## src/rtl/mem_ctrl_pkg.sv

```systemverilog
// Shared types for the data-memory access controller: command opcodes and
// sequencer states.
package mem_ctrl_pkg;

    typedef enum logic [1:0] {
        OP_READ  = 2'b00,
        OP_WRITE = 2'b01,
        OP_FILL  = 2'b10,
        OP_DUMP  = 2'b11
    } op_t;

    typedef enum logic [1:0] {
        IDLE,
        WR,
        RD,
        RSP
    } state_t;

endpackage

```

## src/rtl/mem_access_ctrl.sv

```systemverilog
// Initiator-side sequencer for the data memory port. Turns single and burst
// commands into write cycles or read/response pairs with backpressure.
module mem_access_ctrl
    import mem_ctrl_pkg::*;
#(
    parameter int W  = 8,
    parameter int AW = 3
) (
    input  logic          clk,
    input  logic          rst,
    input  logic          cmd_valid,
    output logic          cmd_ready,
    input  logic [1:0]    cmd_op,
    input  logic [AW-1:0] cmd_addr,
    input  logic [AW-1:0] cmd_len,
    input  logic [W-1:0]  cmd_data,
    output logic          rsp_valid,
    input  logic          rsp_ready,
    output logic [W-1:0]  rsp_data,
    output logic [AW-1:0] rsp_addr,
    output logic          rsp_last,
    output logic          busy,
    output logic [AW-1:0] mem_addr,
    output logic [W-1:0]  mem_wdata,
    output logic          mem_wen,
    input  logic [W-1:0]  mem_rdata
);

    localparam int DEPTH = 2 ** AW;

    state_t        state_q, state_d;
    logic [AW-1:0] curAddr_q, curAddr_d;
    logic [AW-1:0] cnt_q, cnt_d;
    logic [W-1:0]  data_q, data_d;
    logic          rspValid_q, rspValid_d;
    logic [W-1:0]  rspData_q, rspData_d;
    logic [AW-1:0] rspAddr_q, rspAddr_d;
    logic          rspLast_q, rspLast_d;
    logic [AW-1:0] addrNext;

    assign addrNext = (curAddr_q == AW'(DEPTH - 1)) ? '0 : curAddr_q + 1'b1;

    always_ff @(posedge clk) begin
        if (rst) begin
            state_q    <= IDLE;
            curAddr_q  <= '0;
            cnt_q      <= '0;
            data_q     <= '0;
            rspValid_q <= 1'b0;
            rspData_q  <= '0;
            rspAddr_q  <= '0;
            rspLast_q  <= 1'b0;
        end else begin
            state_q    <= state_d;
            curAddr_q  <= curAddr_d;
            cnt_q      <= cnt_d;
            data_q     <= data_d;
            rspValid_q <= rspValid_d;
            rspData_q  <= rspData_d;
            rspAddr_q  <= rspAddr_d;
            rspLast_q  <= rspLast_d;
        end
    end

    always_comb begin
        state_d    = state_q;
        curAddr_d  = curAddr_q;
        cnt_d      = cnt_q;
        data_d     = data_q;
        rspValid_d = rspValid_q;
        rspData_d  = rspData_q;
        rspAddr_d  = rspAddr_q;
        rspLast_d  = rspLast_q;
        case (state_q)
            IDLE: begin
                if (cmd_valid) begin
                    curAddr_d = cmd_addr;
                    data_d    = cmd_data;
                    case (op_t'(cmd_op))
                        OP_READ:  begin cnt_d = '0;      state_d = RD; end
                        OP_WRITE: begin cnt_d = '0;      state_d = WR; end
                        OP_FILL:  begin cnt_d = cmd_len; state_d = WR; end
                        default:  begin cnt_d = cmd_len; state_d = RD; end
                    endcase
                end
            end
            WR: begin
                if (cnt_q == '0) begin
                    state_d = IDLE;
                end else begin
                    curAddr_d = addrNext;
                    cnt_d     = cnt_q - 1'b1;
                end
            end
            RD: begin
                rspData_d  = mem_rdata;
                rspAddr_d  = curAddr_q;
                rspLast_d  = (cnt_q == '0);
                rspValid_d = 1'b1;
                state_d    = RSP;
            end
            RSP: begin
                // Response fields stay frozen until the consumer takes the word.
                if (rsp_ready) begin
                    rspValid_d = 1'b0;
                    if (rspLast_q) begin
                        state_d = IDLE;
                    end else begin
                        curAddr_d = addrNext;
                        cnt_d     = cnt_q - 1'b1;
                        state_d   = RD;
                    end
                end
            end
            default: state_d = IDLE;
        endcase
    end

    // Handshake and write strobe are gated by reset so a reset cycle never writes.
    assign cmd_ready = (state_q == IDLE) && !rst;
    assign mem_wen   = (state_q == WR) && !rst;
    assign busy      = (state_q != IDLE);
    assign mem_addr  = curAddr_q;
    assign mem_wdata = data_q;
    assign rsp_valid = rspValid_q;
    assign rsp_data  = rspData_q;
    assign rsp_addr  = rspAddr_q;
    assign rsp_last  = rspLast_q;

endmodule

```

## config.mk

```make
export PLATFORM = asap7
export DESIGN_NAME = mem_access_ctrl
export DESIGN_NICKNAME = d
export VERILOG_FILES = /design/src/rtl/mem_ctrl_pkg.sv /design/src/rtl/mem_access_ctrl.sv
export SDC_FILE = /design/constraint.sdc
export NUM_CORES = 1
export LEC_CHECK = 0
export BUFFER_PORTS_ARGS = -buffer_cell BUFx3_ASAP7_75t_R
export CAP_MARGIN = 20
export CORE_MARGIN = 1.2
export CORE_UTILIZATION = 45
export CORNER = WC
export CTS_CLUSTER_SIZE = 8
export DETAILED_ROUTE_END_ITERATION = 8
export PLACE_DENSITY = 0.74
export SYNTH_ARGS = -nofsm -noshare
export SYNTH_HDL_FRONTEND = slang
export SYNTH_SLANG_ARGS = --single-unit
```

## constraint.sdc

```tcl
# times in ps, capacitances in fF
create_clock -name clk -period 410 [get_ports clk]
set_input_delay 61.5 -clock clk [delete_from_list [all_inputs] [get_ports clk]]
set_output_delay 61.5 -clock clk [all_outputs]
set_load 1 [all_outputs]
```

# Word-level counts from Yosys, hierarchy flattened
# Index checks and enable logic that the tools add are counted.
# classes
n_mux	20
add_sub_neg	2
reduce_logical	15
n_eq_ne	11
# ops
operator	count
3-bit 2-to-1 mux	10
3-bit case mux with 3 select lines	2
2-bit 2-to-1 mux	5
2-bit inequality test, second input constant	5
2-bit case mux with 4 select lines	1
2-bit == test, second input constant	3
5-bit AND reduction	1
2-bit by 1-bit == test with 1-bit output, second input constant	2
2-bit logical NOT	2
2-bit AND reduction	2
2-bit nonzero test	2
2-bit OR reduction	2
3-bit by 1-bit adder with 3-bit output, second input constant	1
3-bit == test, second input constant	1
3-bit logical NOT	1
3-bit AND reduction	1
3-bit nonzero test	1
3-bit by 1-bit subtractor with 3-bit output, second input constant	1
1-bit logical AND	2
1-bit case mux with 2 select lines	1
1-bit logical NOT	1
1-bit 2-to-1 mux	1
# word_totals
word_cells	56
register_bits	29

# Depth between registers and ports, before layout
# Gate-level depths: netlist (run 1).
# logic_depth
word_depth	5
ltp_mapped	8

# Least setup slack after synthesis (run 1)
# No wires, ideal clock.
# synth_path
kind	reg-to-reg
startpoint	register cnt_q[0]
endpoint	register cnt_q[0]
setup_slack_ps	66.5
path_stages_with_launch	6
path_buffers	1
period_less_slack_ps	343.5
required_time_ps	401.8
arrival_ps	335.3
path_cell_list	DFFHQNx1 -> AND3x1 -> AND3x2 -> NOR2x1 -> OA211x2 -> BUFx3
# synth_via
elab_chain_cells	4
word_cells_on_any_way	8
# synth_lines
element	line_no	rtl
start: declaration	mem_access_ctrl.sv:33	logic [AW-1:0] cnt_q, cnt_d;
start signal: assignment	mem_access_ctrl.sv:56	cnt_q <= cnt_d;
3-bit by 1-bit subtractor with 3-bit output	mem_access_ctrl.sv:92, mem_access_ctrl.sv:110	
3-bit 2-to-1 mux	mem_access_ctrl.sv:106	if (rspLast_q) begin
3-bit 2-to-1 mux	mem_access_ctrl.sv:104	if (rsp_ready) begin
3-bit case mux with 3 select lines	mem_access_ctrl.sv:74	case (state_q)
# Parallel ways exist; a longest one is shown, timed or not. The select of a mux whose other input is x is not followed.
# A chain may end at the register's enable or synchronous reset.

# Worst setup path after layout (run 1)
# layout_path
startpoint	register state_q[1]
endpoint	output cmd_ready
# layout_via
elab_chain_cells	2
# layout_lines
element	line_no	rtl
start: declaration	mem_access_ctrl.sv:31	state_t state_q, state_d;
start signal: assignment	mem_access_ctrl.sv:54	state_q <= state_d;
2-bit logical NOT	mem_access_ctrl.sv:120	assign cmd_ready = (state_q == IDLE) && !rst;
1-bit logical AND	mem_access_ctrl.sv:120	
end: declaration	mem_access_ctrl.sv:12	output logic cmd_ready,
# No other way between the ends.

==> results of run 1 <==
==> flip-flops by register name, indices dropped and copies added, names as in the netlist <==
register	cells
rsp_addr	3
mem_wdata	8
rsp_valid	1
rsp_data	8
cnt_q	3
rsp_last	1
state_q	2
mem_addr	3
==> cell usage after synthesis, drive strengths merged <==
cell and n:
OR3 6, OA211 26, OR2 1, DFFHQN 29, OA21 5, AND3 7, AO21 17, OAI21 3
INV 32, NOR2 2, NAND2 11, XNOR2 2, OR4 3, AOI21 3, AND2 2, AOI221 2
BUF 35
==> layout make-up <==
class,instances,area share
multi-input combinational,90,0.350
sequential,29,0.316
timing repair buffer,61,0.197
tap,50,0.0544
inverter,32,0.0528
clock buffer,8,0.0299
==> what timing repair did <==
item                       4_1_cts  5_1_grt
hold endpoints to repair         0        1
hold buffers                     0        1
setup endpoints to repair        0        0
==> worst min-delay path by stage <==
stage	start	to	slack, ps	depth (start not counted)
after floorplan	rst	rsp_valid$_SDFFE_PP0P_	53	1
after global placement	rst	rsp_valid$_SDFFE_PP0P_	88	2
after detailed placement	rst	rsp_valid$_SDFFE_PP0P_	88	2
after CTS	rst	rsp_valid$_SDFFE_PP0P_	2	2
after global routing	cmd_addr[1]	mem_addr[1]$_SDFFE_PP0P_	15	3
final	cmd_addr[1]	mem_addr[1]$_SDFFE_PP0P_	23	3
==> power groups by stage <==
stage	clock [mW]	sequential, mW	combinational, mW
2_1_floorplan	0	0.0938	0.0739
3_3_place_gp	0	0.0946	0.0825
3_5_place_dp	0	0.0948	0.0828
4_1_cts	0.0470	0.0919	0.0832
5_1_grt	0.0491	0.0927	0.0881
6_report	0.0464	0.0919	0.0827
==> layer usage <==
layer / wire (µm) / part of all wire / global-route usage / up-vias
M4: 47 / 0.11 / 0.0345 / 25
M1: - / - / - / 661
M5: 24 / 0.059 / 0.0244 / 0
M2: 183 / 0.45 / 0.136 / 766
M6: 0 / 0 / 0 / 0
M3: 155 / 0.38 / 0.0948 / 96
M7: 0 / 0 / 0 / -
==> logic make-up (layout without fill, tap and decap cells) <==
kind of cell,Yosys count,count (layout),synth area share
xor gates and xnor gates,2,2,0.0142
and+or+nand+nor,32,32,0.129
buffers and inverters,67,101,0.209
AOI/OAI and AO/OA,56,56,0.272
DFF,29,29,0.375
==> worst max-delay path, delay by kind of cell (launching register included) <==
| family | cells | cell delay (ps) |
|---|---|---|
| flip-flops | 1 | 117 |
| buffers and inverters | 2 | 83 |
| AND/OR/NAND/NOR | 2 | 44 |
==> per-stage QoR <==
stage	power (mW)	std cells	area [µm²]	setup WS [ps]
detailed placement	0.178	261	25.9	55.2
global placement	0.177	261	25.9	63.2
finish	0.221	270	26.8	31.6
global route	0.230	270	26.8	13.2
floorplan	0.168	186	22.5	66.5
CTS	0.222	269	26.7	28.1
==> run_results.csv, run 1 <==
group,metric,value,unit
synth,synthCells,186,
grt,grt_usage,0.0586,
clock_tree,path_clk_slew,43,ps
min_path,hp-class,"primary input to flop",
die,start_util,0.476,
sta,worst_slew_pin_slew,136,ps
die,io-pin-count,55,
layout,fillCellCount,269,
sta,max_freq,2640,MHz
layout,n_antenna_cell,0,
synth,synth_seq_cells,29,
clock_tree,cts_tree,"done",
synth,synthDistinctLibCells,23,
die,core.rowCount,25,
pwr,power_frac_clock,0.210,
synth,synth_area,22.5,µm²
synth,synth_top_cell_by_area,"DFFHQNx1",
worst_setup_path,r2r-start,"state_q[1]$_SDFFE_PP0P_",
sta,rsz0062_at_grt,"false",
worst_setup_path,cp_data_required_time,349,ps
sta,relSlewSlack,0.575,
layout,seqCellArea,8.46,µm²
pwr,p_comb_frac,0.374,
detailed_routing,ant_nets,0,
die,dieArea,89.8,µm²
synth,synth_top_area_share,0.375,
place,port_buffers,54,
pwr,ir_worst_vdd,1.73,mV
synth,synthTopCellsByArea,"DFFHQNx1, OA211x2, BUFx2, AO21x1, INVx1",
detailed_routing,wire_per_inst,1.52,µm
grt,grt_pass1_wl,671,µm
grt,grt_max_degree,27,
pwr,p_leak,346,nW
worst_setup_path,path_class,"flop to output port",
synth,syn_avg_cell_area,0.121,µm²
clock_tree,postCtsResizedCells,0,
sta,setup_violations,0,
synth,synth.net_count,214,
sta,hold_slack,22.6,ps
layout,fin_nets,247,
clock_tree,cts_buffers,5,
layout,mostFrequentLayoutCells,"BUFx3, INVx1, DFFHQNx1",
die,die_x,9.48,µm
detailed_routing,viasPerCell,5.73,
grt,grt_pass1_vias,1535,
pwr,switching_share,0.296,
place,place.gp.congestion,0.520,
layout,fin_util,0.565,
pwr,p_int,0.155,mW
clock_tree,clock_latency,72,ps
worst_setup_path,worst_setup_path_end_kind,"output port",
worst_setup_path,critPathLaunch,"state_q[1]$_SDFFE_PP0P_",
die,core,47.4,µm²
worst_setup_path,endpoint,"cmd_ready",
layout,multiInputGateArea,9.37,µm²
detailed_routing,firstDrtPassIters,4,
clock_tree,cts_setup_buffers,0,
clock_tree,clockBufferDepth,2,
worst_setup_path,r2r_cells,3,
grt,grt_remaining_overflow,0,
die,die_y,9.48,µm
run,cap_violations,0,
place,place_hpwl,314,µm
synth,seq_area_frac_synth,0.375,
worst_setup_path,rr_endpoint,"rsp_data[1]$_SDFFE_PP0P_",
sta,fin_crit_sh,0.923,
worst_setup_path,startpoint_type,"flop",
synth,yosys_warnings,1,
detailed_routing,drc,0,
pwr,powerDensity,8250,nW/µm²
outcome,status,"finished, final reports clean",
detailed_routing,wl,410,µm
clock_tree,cts.htree.levels,2,
sta,hold_viol_final,0,
detailed_routing,dr_total_vias,1548,
clock_tree,cts.sinks,29,
worst_setup_path,critPathSlowestCell,"DFFHQNx1",
clock_tree,root_buffer,"BUFx2",
detailed_routing,drt_iter0_markers,46,
worst_setup_path,worst-path-max-fanout,7,
layout,layout_commonest_cell,"BUFx3",
worst_setup_path,slowest_delay,117,ps
sta,post-route-min-period,378,ps
sta,setup_tns,0,ps
sta,final_max_slew_viol_count,0,
layout,drive_above_1_share,0.491,
worst_setup_path,r2r_slack,55,ps
worst_setup_path,crit_arrival,317,ps
worst_setup_path,crit_chain,"BUFx2 -> NAND2x2 -> NOR2x1 -> BUFx3",
pwr,switchingPower,0.0655,mW
layout,area_growth,18.8,%
pwr,p_seq_frac,0.416,
sta,fin_skew,5.49,ps
Note: power is estimated with default switching activity, not from simulation.
==> run 2, diff against run 1 <==
Settings changed: ABC_AREA set to 1, PLACE_DENSITY 0.74 to 0.73.
==> run_results.csv, run 2 <==
group,metric,value,unit
synth,synthTopCellsByCount,"INVx1, NAND2x1, DFFHQNx1",
pwr,ir_worst_vdd,1.94,mV
worst_setup_path,r2r-start,"state_q[0]$_SDFFE_PP0P_",
pwr,power_frac_clock,0.148,
detailed_routing,wl,426,µm
worst_setup_path,r2r_slack,22,ps
die,die_y,9.88,µm
worst_setup_path,path_class,"flop to flop",
sta,fin_crit_sh,0.947,
pwr,p_int,0.154,mW
detailed_routing,ant_nets,0,
detailed_routing,wire_per_inst,1.40,µm
clock_tree,cts.htree.levels,2,
detailed_routing,m4_length,28,µm
pwr,powerDensity,8070,nW/µm²
synth,postSynth.asyncResetShare,0,
outcome,status,"finished, final reports clean",
grt,grt_pass1_wl,687,µm
die,core.rowCount,27,
place,port_buffers,54,
worst_setup_path,rr_endpoint,"mem_addr[1]$_SDFFE_PP0P_",
layout,layout_commonest_cell,"BUFx3",
worst_setup_path,startpoint_type,"flop",
sta,relSlewSlack,0.305,
clock_tree,cts.sinks,29,
die,start_util,0.467,
synth,synth_top_cell_by_area,"DFFHQNx1",
synth,synth.net_count,237,
worst_setup_path,critPathSlowestCell,"DFFHQNx2",
detailed_routing,wl_m3,185,µm
sta,hold_slack,14.1,ps
detailed_routing,drc,0,
sta,hold_viol_final,0,
worst_setup_path,worst_setup_path_end_kind,"flop",
run,cap_violations,0,
min_path,hp-start,"rst",
detailed_routing,drt_iter0_markers,36,
synth,synth_top_area_share,0.335,
synth,synthCells,209,
place,place_hpwl,336,µm
place,place.gp.congestion,0.498,
min_path,hp-class,"primary input to flop",
synth,yosys_warnings,1,
layout,final_cells,304,
layout,area_growth,17.5,%
layout,drive_above_1_share,0.428,
clock_tree,clockBufferDepth,2,
pwr,switching_share,0.354,
die,io-pin-count,55,
pwr,switchingPower,0.0848,mW
worst_setup_path,slowest_delay,116,ps
clock_tree,path_clk_slew,41,ps
detailed_routing,wl_m2,178,µm
pwr,design_power_total,0.239,mW
grt,grt_remaining_overflow,0,
synth,synthDistinctLibCells,20,
detailed_routing,dr_total_vias,1649,
worst_setup_path,cp_num_buf_inv,2,
sta,rsz0062_at_grt,"false",
worst_setup_path,worst-path-max-fanout,9,
sta,setup_violations,0,
min_path,hold_depth,2,
pwr,p_comb_frac,0.449,
synth,seq_area_frac_synth,0.335,
detailed_routing,firstDrtPassIters,4,
grt,grt_pass1_vias,1539,
place,dp.cells,291,
synth,synth.most_common_cell,"INVx1",
clock_tree,clock_latency,71,ps
min_path,holdPathEnd,"state_q[1]$_SDFFE_PP0P_",
sta,max_freq,2570,MHz
grt,grt_max_degree,26,
layout,n_antenna_cell,0,
sta,post-route-min-period,388,ps
layout,mostFrequentLayoutCells,"BUFx3, INVx1, NAND2x1",
sta,worst_slew_pin_slew,222,ps
grt,grt_usage,0.0549,
worst_setup_path,r2r_cells,7,
die,core,53.9,µm²
detailed_routing,viasPerCell,5.42,
synth,synth_ff_type,"DFFHQNx1",
clock_tree,root_buffer,"BUFx2",
worst_setup_path,cp_data_required_time,465,ps
die,die_x,9.88,µm
die,dieArea,97.7,µm²
worst_setup_path,critPathTopFamily,"flip-flops",
pwr,p_leak,370,nW
worst_setup_path,crit_chain,"BUFx3 -> BUFx3 -> OAI21x1 -> OAI21x1 -> NOR2x2 -> NAND2x1 -> AOI21x1",
clock_tree,cts_buffers,5,
worst_setup_path,crit_arrival,443,ps
synth,syn_avg_cell_area,0.121,µm²
sta,setup_tns,0,ps
synth,synth_seq_cells,29,
clock_tree,cts_tree,"done",
layout,fin_nets,278,
synth,synth_area,25.2,µm²
sta,fin_skew,6.34,ps
pwr,p_seq_frac,0.403,
sta,final_max_slew_viol_count,0,
synth,synthTopCellsByArea,"DFFHQNx1, NAND2x1, OA211x2, INVx1, OAI21x1",
run 2: area by class of cell:
type	count	area, µm²
fill	296	24.3
multi-input combinational	107	11.5
sequential	29	8.49
timing repair buffer	63	5.44
inverter	44	2.03
tap	54	1.57
clock buffer	7	0.554
run 2: power groups by stage:
stage          registers, mW  logic [mW]  clock network [mW]
2_1_floorplan         0.0975      0.0945                   0
3_3_place_gp           0.101       0.103                   0
3_5_place_dp           0.101       0.103                   0
4_1_cts               0.0975       0.105              0.0365
5_1_grt               0.0973       0.114              0.0390
6_report              0.0964       0.107              0.0355
run 2: metal layers:
layer | global-route usage | vias up | share of wire
M2 | 0.121 | 822 | 0.42
M6 | 0 | 0 | 0
M7 | 0 | - | 0
M1 | - | 706 | -
M4 | 0.0210 | 36 | 0.066
M3 | 0.0963 | 85 | 0.43
M5 | 0.0316 | 0 | 0.080
run 2: worst max path at each step:
stage / start / to / slack [ps] / depth (start not counted)
after floorplan: state_q[0]$_SDFFE_PP0P_ / cnt_q[2]$_SDFFE_PP0P_ / 74 / 8
after global placement: state_q[0]$_SDFFE_PP0P_ / mem_wdata[2]$_SDFFE_PP0P_ / 30 / 5
after detailed placement: state_q[0]$_SDFFE_PP0P_ / mem_wdata[0]$_SDFFE_PP0P_ / 27 / 5
after CTS: state_q[1]$_SDFFE_PP0P_ / mem_wen / 0.9 / 4
after global routing: state_q[0]$_SDFFE_PP0P_ / mem_addr[1]$_SDFFE_PP0P_ / 9 / 7
final: state_q[0]$_SDFFE_PP0P_ / mem_addr[1]$_SDFFE_PP0P_ / 22 / 7
run 2: per-stage QoR:
stage	utilization	instance area (µm²)	setup slack [ps]
CTS	0.543	29.3	0.881
global route	0.549	29.6	9.10
floorplan	-	25.2	74.4
global placement	0.530	28.6	29.7
finish	0.549	29.6	21.6
detailed placement	0.530	28.6	27.1
run 2: cells by family (layout without fill, tap and decap cells):
group / count (synthesis) / in the layout / synth area share
AOI/OAI and AO/OA: 47 / 47 / 0.215
xor gates and xnor gates: 5 / 5 / 0.0318
buffers and inverters: 73 / 114 / 0.206
DFF: 29 / 29 / 0.335
and+or+nand+nor: 55 / 55 / 0.211
run 2: repair_timing:
item                                    CTS  global route
hold buffers                              0             0
endpoints found under the setup margin    2             1
pin swaps                                 1             0
gates resized for setup                   2             0
setup buffers                             2             4
endpoints found under the hold margin     0             0
